--- src/rtl/decode_stage.sv ---
// decode_stage: registered, handshaked RV32I decode stage between fetch and execute.
// Ports:
//   clk, rst_n (sync, active low), flush (kills held bundle and same-cycle input)
//   in_valid/in_ready/in_instr/in_pc : upstream instruction handshake
//   out_valid/out_ready              : downstream bundle handshake
//   out_pc, rs1, rs2, rd, imm, alu_op, alu_src, reg_write, mem_read, mem_write,
//   branch, jump, mem_to_reg, funct3, illegal : registered decoded bundle
//   dec_count : saturating count of output handshakes
module decode_stage #(
    parameter int XLEN         = 32,
    parameter int CNT_W        = 16,
    parameter bit ILLEGAL_PASS = 1
) (
    input  logic             clk,
    input  logic             rst_n,
    input  logic             flush,
    input  logic             in_valid,
    output logic             in_ready,
    input  logic [31:0]      in_instr,
    input  logic [XLEN-1:0]  in_pc,
    output logic             out_valid,
    input  logic             out_ready,
    output logic [XLEN-1:0]  out_pc,
    output logic [4:0]       rs1,
    output logic [4:0]       rs2,
    output logic [4:0]       rd,
    output logic [XLEN-1:0]  imm,
    output logic [3:0]       alu_op,
    output logic [1:0]       alu_src,
    output logic             reg_write,
    output logic             mem_read,
    output logic             mem_write,
    output logic             branch,
    output logic             jump,
    output logic [1:0]       mem_to_reg,
    output logic [2:0]       funct3,
    output logic             illegal,
    output logic [CNT_W-1:0] dec_count
);
    localparam logic [6:0] OP_R = 7'b0110011, OP_I = 7'b0010011, OP_LD = 7'b0000011,
                           OP_ST = 7'b0100011, OP_BR = 7'b1100011, OP_LUI = 7'b0110111,
                           OP_AUIPC = 7'b0010111, OP_JAL = 7'b1101111, OP_JALR = 7'b1100111,
                           OP_FENCE = 7'b0001111, OP_SYS = 7'b1110011;
    localparam logic [3:0] ALU_ADD = 4'd0, ALU_SUB = 4'd1, ALU_AND = 4'd2, ALU_OR = 4'd3,
                           ALU_XOR = 4'd4, ALU_SLL = 4'd5, ALU_SRL = 4'd6, ALU_SRA = 4'd7,
                           ALU_SLT = 4'd8, ALU_SLTU = 4'd9, ALU_PASS_B = 4'd10;

    typedef struct packed {
        logic [XLEN-1:0] pc;
        logic [4:0]      rs1, rs2, rd;
        logic [XLEN-1:0] imm;
        logic [3:0]      alu_op;
        logic [1:0]      alu_src;
        logic            reg_write, mem_read, mem_write, branch, jump;
        logic [1:0]      mem_to_reg;
        logic [2:0]      funct3;
        logic            illegal;
    } bundle_t;

    bundle_t d, q;
    logic [6:0] op, f7;
    logic [2:0] f3;
    logic shift, f7_ok, accept, hs, load;

    // alt selects SUB for funct3=000 and SRA for funct3=101
    function automatic logic [3:0] alu_fn(input logic [2:0] fn, input logic alt);
        case (fn)
            3'b000:  alu_fn = alt ? ALU_SUB : ALU_ADD;
            3'b001:  alu_fn = ALU_SLL;
            3'b010:  alu_fn = ALU_SLT;
            3'b011:  alu_fn = ALU_SLTU;
            3'b100:  alu_fn = ALU_XOR;
            3'b101:  alu_fn = alt ? ALU_SRA : ALU_SRL;
            3'b110:  alu_fn = ALU_OR;
            default: alu_fn = ALU_AND;
        endcase
    endfunction

    assign op    = in_instr[6:0];
    assign f3    = in_instr[14:12];
    assign f7    = in_instr[31:25];
    assign shift = f3 == 3'b001 || f3 == 3'b101;
    assign f7_ok = f7 == 7'b0000000 || f7 == 7'b0100000;

    always_comb begin
        d = '0;
        d.pc = in_pc;
        d.funct3 = f3;
        case (op)
            OP_R: begin
                d.rs1 = in_instr[19:15];
                d.rs2 = in_instr[24:20];
                d.rd = in_instr[11:7];
                d.alu_op = alu_fn(f3, f7[5]);
                d.reg_write = 1'b1;
                d.illegal = !(f7 == 7'b0000000 || (f7 == 7'b0100000 && (f3 == 3'b000 || f3 == 3'b101)));
            end
            OP_I: begin
                d.rs1 = in_instr[19:15];
                d.rd = in_instr[11:7];
                d.imm = shift ? XLEN'(in_instr[24:20]) : XLEN'($signed(in_instr[31:20]));
                d.alu_op = alu_fn(f3, f3 == 3'b101 && f7[5]);
                d.alu_src = 2'b01;
                d.reg_write = 1'b1;
                d.illegal = shift && !f7_ok;
            end
            OP_LD: begin
                d.rs1 = in_instr[19:15];
                d.rd = in_instr[11:7];
                d.imm = XLEN'($signed(in_instr[31:20]));
                d.alu_src = 2'b01;
                d.mem_read = 1'b1;
                d.mem_to_reg = 2'b01;
                d.reg_write = 1'b1;
                d.illegal = f3 == 3'b011 || f3[2:1] == 2'b11;
            end
            OP_ST: begin
                d.rs1 = in_instr[19:15];
                d.rs2 = in_instr[24:20];
                d.imm = XLEN'($signed({in_instr[31:25], in_instr[11:7]}));
                d.alu_src = 2'b01;
                d.mem_write = 1'b1;
                d.illegal = f3[2] || f3 == 3'b011;
            end
            OP_BR: begin
                d.rs1 = in_instr[19:15];
                d.rs2 = in_instr[24:20];
                d.imm = XLEN'($signed({in_instr[31], in_instr[7], in_instr[30:25], in_instr[11:8], 1'b0}));
                d.alu_op = ALU_SUB;
                d.branch = 1'b1;
                d.illegal = f3[2:1] == 2'b01;
            end
            OP_LUI, OP_AUIPC: begin
                d.rd = in_instr[11:7];
                d.imm = XLEN'($signed({in_instr[31:12], 12'b0}));
                d.alu_op = op == OP_LUI ? ALU_PASS_B : ALU_ADD;
                d.alu_src = op == OP_LUI ? 2'b01 : 2'b10;
                d.reg_write = 1'b1;
            end
            OP_JAL: begin
                d.rd = in_instr[11:7];
                d.imm = XLEN'($signed({in_instr[31], in_instr[19:12], in_instr[20], in_instr[30:21], 1'b0}));
                d.alu_src = 2'b10;
                d.jump = 1'b1;
                d.reg_write = 1'b1;
                d.mem_to_reg = 2'b10;
            end
            OP_JALR: begin
                d.rs1 = in_instr[19:15];
                d.rd = in_instr[11:7];
                d.imm = XLEN'($signed(in_instr[31:20]));
                d.alu_src = 2'b01;
                d.jump = 1'b1;
                d.reg_write = 1'b1;
                d.mem_to_reg = 2'b10;
                d.illegal = f3 != 3'b000;
            end
            OP_FENCE, OP_SYS: d.illegal = 1'b0;
            // every legal opcode ends in 11, so instr[1:0]!=11 also lands here
            default: d.illegal = 1'b1;
        endcase
        if (d.illegal) begin
            d.reg_write = 1'b0;
            d.mem_read = 1'b0;
            d.mem_write = 1'b0;
            d.branch = 1'b0;
            d.jump = 1'b0;
        end
    end

    assign in_ready = !out_valid || out_ready;
    assign accept   = in_valid && in_ready;
    assign hs       = out_valid && out_ready;
    // illegal words are still consumed when dropped, they just never load
    assign load     = accept && !flush && (ILLEGAL_PASS || !d.illegal);

    always_ff @(posedge clk) begin
        if (!rst_n) begin
            out_valid <= 1'b0;
            q <= '0;
            dec_count <= '0;
        end else begin
            out_valid <= load || (out_valid && !hs && !flush);
            if (load) q <= d;
            if (hs && !flush && !(&dec_count)) dec_count <= dec_count + 1'b1;
        end
    end

    assign out_pc     = q.pc;
    assign rs1        = q.rs1;
    assign rs2        = q.rs2;
    assign rd         = q.rd;
    assign imm        = q.imm;
    assign alu_op     = q.alu_op;
    assign alu_src    = q.alu_src;
    assign reg_write  = q.reg_write;
    assign mem_read   = q.mem_read;
    assign mem_write  = q.mem_write;
    assign branch     = q.branch;
    assign jump       = q.jump;
    assign mem_to_reg = q.mem_to_reg;
    assign funct3     = q.funct3;
    assign illegal    = q.illegal;
endmodule

--- config.mk ---
export PLATFORM = ihp-sg13g2
export DESIGN_NAME = decode_stage
export DESIGN_NICKNAME = d
export VERILOG_FILES = /design/src/rtl/decode_stage.sv
export SDC_FILE = /design/constraint.sdc
export NUM_CORES = 1
export LEC_CHECK = 0
export ABC_CLOCK_PERIOD_IN_PS = 1400
export BUFFER_PORTS_ARGS = -buffer_cell sg13g2_buf_1
export CORE_MARGIN = 20
export CORE_UTILIZATION = 46
export DETAILED_ROUTE_END_ITERATION = 8
export PLACE_DENSITY = 0.77
export SYNTH_ARGS = -nofsm -noshare
export SYNTH_HDL_FRONTEND = slang
export SYNTH_SLANG_ARGS = --single-unit
--- constraint.sdc ---
create_clock -name clk -period 1.4 [get_ports clk]
set_input_delay 0.21 -clock clk [delete_from_list [all_inputs] [get_ports clk]]
set_output_delay 0.21 -clock clk [all_outputs]
set_load 0.02 [all_outputs]
==> impl_metrics.env <==
export IMPL_yosysSeqAreaShare=0.5559
export IMPL_cap_violations=0
export IMPL_hold_viol=0
export IMPL_cts_sinks=113
export IMPL_cp_required_ps=1630
export IMPL_finalCritPeriodShare=0.8973
export IMPL_yosys_cell_count_top_type="dfrbpq_1"
export IMPL_antenna_found_initial=0
export IMPL_grt_pass1_vias=5542
export IMPL_fin_tns_setup_ps=0
export IMPL_synth_cell_area_mm2=0.009959
export IMPL_synth_top_cell_by_area="dfrbpq_1"
export IMPL_ys_warn_count=1
export IMPL_start_util=0.4721
export IMPL_grt_pass1_wl_um=37970
export IMPL_cellLeakagePower_nw=528.8
export IMPL_crit_path_end_kind="flip-flop"
export IMPL_io_pins=183
export IMPL_clock_root_buffer="buf_8"
export IMPL_hpwl_um=19520
export IMPL_fill_cells=1026
export IMPL_synth_top_area_frac=0.5559
export IMPL_drv_slew=0
export IMPL_clk_latency_ps=360
export IMPL_p_int_mw=8.033
export IMPL_vias=5460
export IMPL_drcViolationCount=0
export IMPL_switching_share=0.1713
export IMPL_first_pass_iters=5
export IMPL_syn_area_per_cell_um2=16.49
export IMPL_r2r_end="imm[19]"
export IMPL_clockBufferDepth=3
export IMPL_hp_class="input pin to flip-flop"
export IMPL_areaGrowthSynthToFinish_pct=41.67
export IMPL_fmax_ghz=0.7961
export IMPL_critical_path_endpoint="imm[19]"
export IMPL_cts_tree="done"
export IMPL_power_density_mw_per_mm2=687.1
export IMPL_failed_checks="max-fanout violations"
export IMPL_vias_per_cell=5.476
export IMPL_postRouteWirelength_um=25220
export IMPL_grt_ovfl_total=0
export IMPL_crit_start="out_valid"
export IMPL_synth_main_ff_cell="dfrbpq_1"
export IMPL_rsz0062_at_grt="no"
export IMPL_tap_cell_count=0
export IMPL_combPwrFrac=0.048
export IMPL_place_gp_congestion=0.5640
export IMPL_ir_drop_mv=7.795
export IMPL_wire_per_inst_um=25.30
export IMPL_power_mw=9.695
export IMPL_maxSlewHeadroom=0.9018
export IMPL_power_share_sequential=0.462
export IMPL_grt_max_degree=17
export IMPL_diodes=0
export IMPL_clock_power_share=0.490
export IMPL_final_layout_size_suffix_gt1_frac=0.07623
export IMPL_die_w_um=187.1
export IMPL_grt_use_total=0.09656
export IMPL_finalCriticalPeriod_ps=1256
export IMPL_worstPathMaxFanout=8
export IMPL_ys_types=33
export IMPL_critPathKind="flip-flop to flip-flop"
export IMPL_startpoint_type="flip-flop"
export IMPL_synth_ff_latch_count=113
export IMPL_fin_nets=1053
export IMPL_num_rows=38
export IMPL_core_area_mm2=0.02110
export IMPL_detail_route_antenna_nets=0
export IMPL_r2r_slack_ps=140
export IMPL_yosys_top_cells_area="dfrbpq_1, nand2_1, a21oi_1"
export IMPL_drtIter0Drc=287
export IMPL_die_h_um=187.1
export IMPL_synthCells=604
export IMPL_status="finished with violations"
export IMPL_numCtsBuffers=49
export IMPL_dieArea_mm2=0.03502
export IMPL_path_clk_slew_ps=20
export IMPL_drv_fanout=1
export IMPL_crit_arrival_ps=1490
export IMPL_setup_viol_count_final=0
export IMPL_synthTopCellsByCount="dfrbpq_1, nand2_1, a21oi_1"
export IMPL_reg2reg_depth=7
export IMPL_cts_htree_levels=5
export IMPL_r2r_start="out_valid"
export IMPL_power_switching_mw=1.661
export IMPL_port_buffers=182
export IMPL_tightestPinTransition_ps=246.2
export IMPL_finalClockSkew_ps=6.841
## power groups by stage
| stage | Clock (mW) | Combinational, mW | Sequential (mW) |
|---|---|---|---|
| final | 4.75 | 0.470 | 4.47 |
| after global routing | 4.96 | 0.518 | 4.48 |
| after CTS | 4.78 | 0.459 | 4.47 |
| after detailed placement | 0 | 0.426 | 4.51 |
| after global placement | 0 | 0.424 | 4.50 |
| after floorplan | 0 | 0.222 | 4.54 |
## worst max-delay path, cell delays in order, from the launching register on
cell,delay (ps)
dfrbpq_1,190
nor2b_2,170
inv_1,100
nand2_1,80
buf_1,180
buf_1,200
a221oi_1,130
nor2_1,70
## routing by layer
metal	part of all wire	GRT usage	wire length, um	up-vias
Metal4	0.032	0.001167	804	4
Metal5	0.00099	0	25	-
Metal1	-	-	-	2832
Metal3	0.44	0.1513	11160	136
Metal2	0.52	0.2440	13230	2488
## stage by stage
| stage | hold WS (ps) | cells | util | setup WS [ps] | instance area (um^2) |
|---|---|---|---|---|---|
| 2_1_floorplan | 268.7 | 716 | - | 245.3 | 10770 |
| 3_3_place_gp | 276.7 | 916 | 0.5802 | 53.96 | 12240 |
| 3_5_place_dp | 279.2 | 916 | 0.5802 | 50.44 | 12240 |
| 4_1_cts | 0.2911 | 997 | 0.6685 | 63.44 | 14100 |
| 5_1_grt | 1.411 | 997 | 0.6687 | 69.91 | 14110 |
| 6_report | 18.40 | 997 | 0.6687 | 143.8 | 14110 |
## logic make-up (layout without fill, tap and decap cells)
logic type | count (synthesis) | count (layout) | synth area share
and+or+nand+nor | 249 | 249 | 0.2103
AOI/OAI and AO/OA | 155 | 155 | 0.1549
buffers and inverters | 73 | 354 | 0.05922
xor gates and xnor gates | 13 | 13 | 0.01895
other | 1 | 113 | 0.0007288
DFF | 113 | 113 | 0.5559
## layout make-up
class                      count  area, um^2  area share
sequential                   113        5536      0.3924
multi-input combinational    417        3830      0.2715
timing repair buffer         269        2223      0.1575
clock buffer                  49        1504      0.1066
tie                          113       820.1     0.05813
inverter                      21       114.3    0.008102
clock inverter                15       81.65    0.005787
## what timing repair did
item | CTS | global route
setup buffers | 0 | 0
hold buffers | 17 | 0
endpoints found under the setup margin | 0 | 20
hold endpoints to repair | 17 | 0
resized for setup | 0 | 2
## worst min path at each step
stage                  to  startpoint  slack, ps  cells past startpoint
2_1_floorplan   out_valid       flush        270                      1
3_3_place_gp       imm[7]      imm[7]        280                      2
3_5_place_dp       imm[8]      imm[8]        280                      2
4_1_cts        out_pc[14]   in_pc[14]        0.3                      3
5_1_grt        out_pc[28]   in_pc[28]          1                      3
6_report       out_pc[27]   in_pc[27]         20                      3
## cell usage in the layout (no fill, tap or decap), types with 2 or more instances in the layout
| master | count |
|---|---|
| buf_2 | 11 |
| xnor2_1 | 9 |
| a21o_1 | 2 |
| a22oi_1 | 33 |
| nor2_1 | 66 |
| o21ai_1 | 39 |
| inv_1 | 36 |
| nand2b_1 | 4 |
| buf_1 | 234 |
| dlygate4sd3_1 | 17 |
| nand2_1 | 91 |
| dfrbpq_1 | 113 |
| nor2_2 | 2 |
| nor2b_1 | 8 |
| or4_1 | 3 |
| nand3b_1 | 5 |
| and2_1 | 6 |
| nand4_1 | 11 |
| buf_4 | 2 |
| xor2_1 | 4 |
| a21oi_2 | 2 |
| and3_1 | 6 |
| buf_16 | 16 |
| a21oi_1 | 68 |
| nand3_1 | 23 |
| nor3_1 | 10 |
| nor3_2 | 3 |
| a221oi_1 | 11 |
| buf_8 | 38 |
| nor4_1 | 4 |
| tiehi | 113 |
| or2_1 | 3 |
Power figures use the tool's default switching activity.
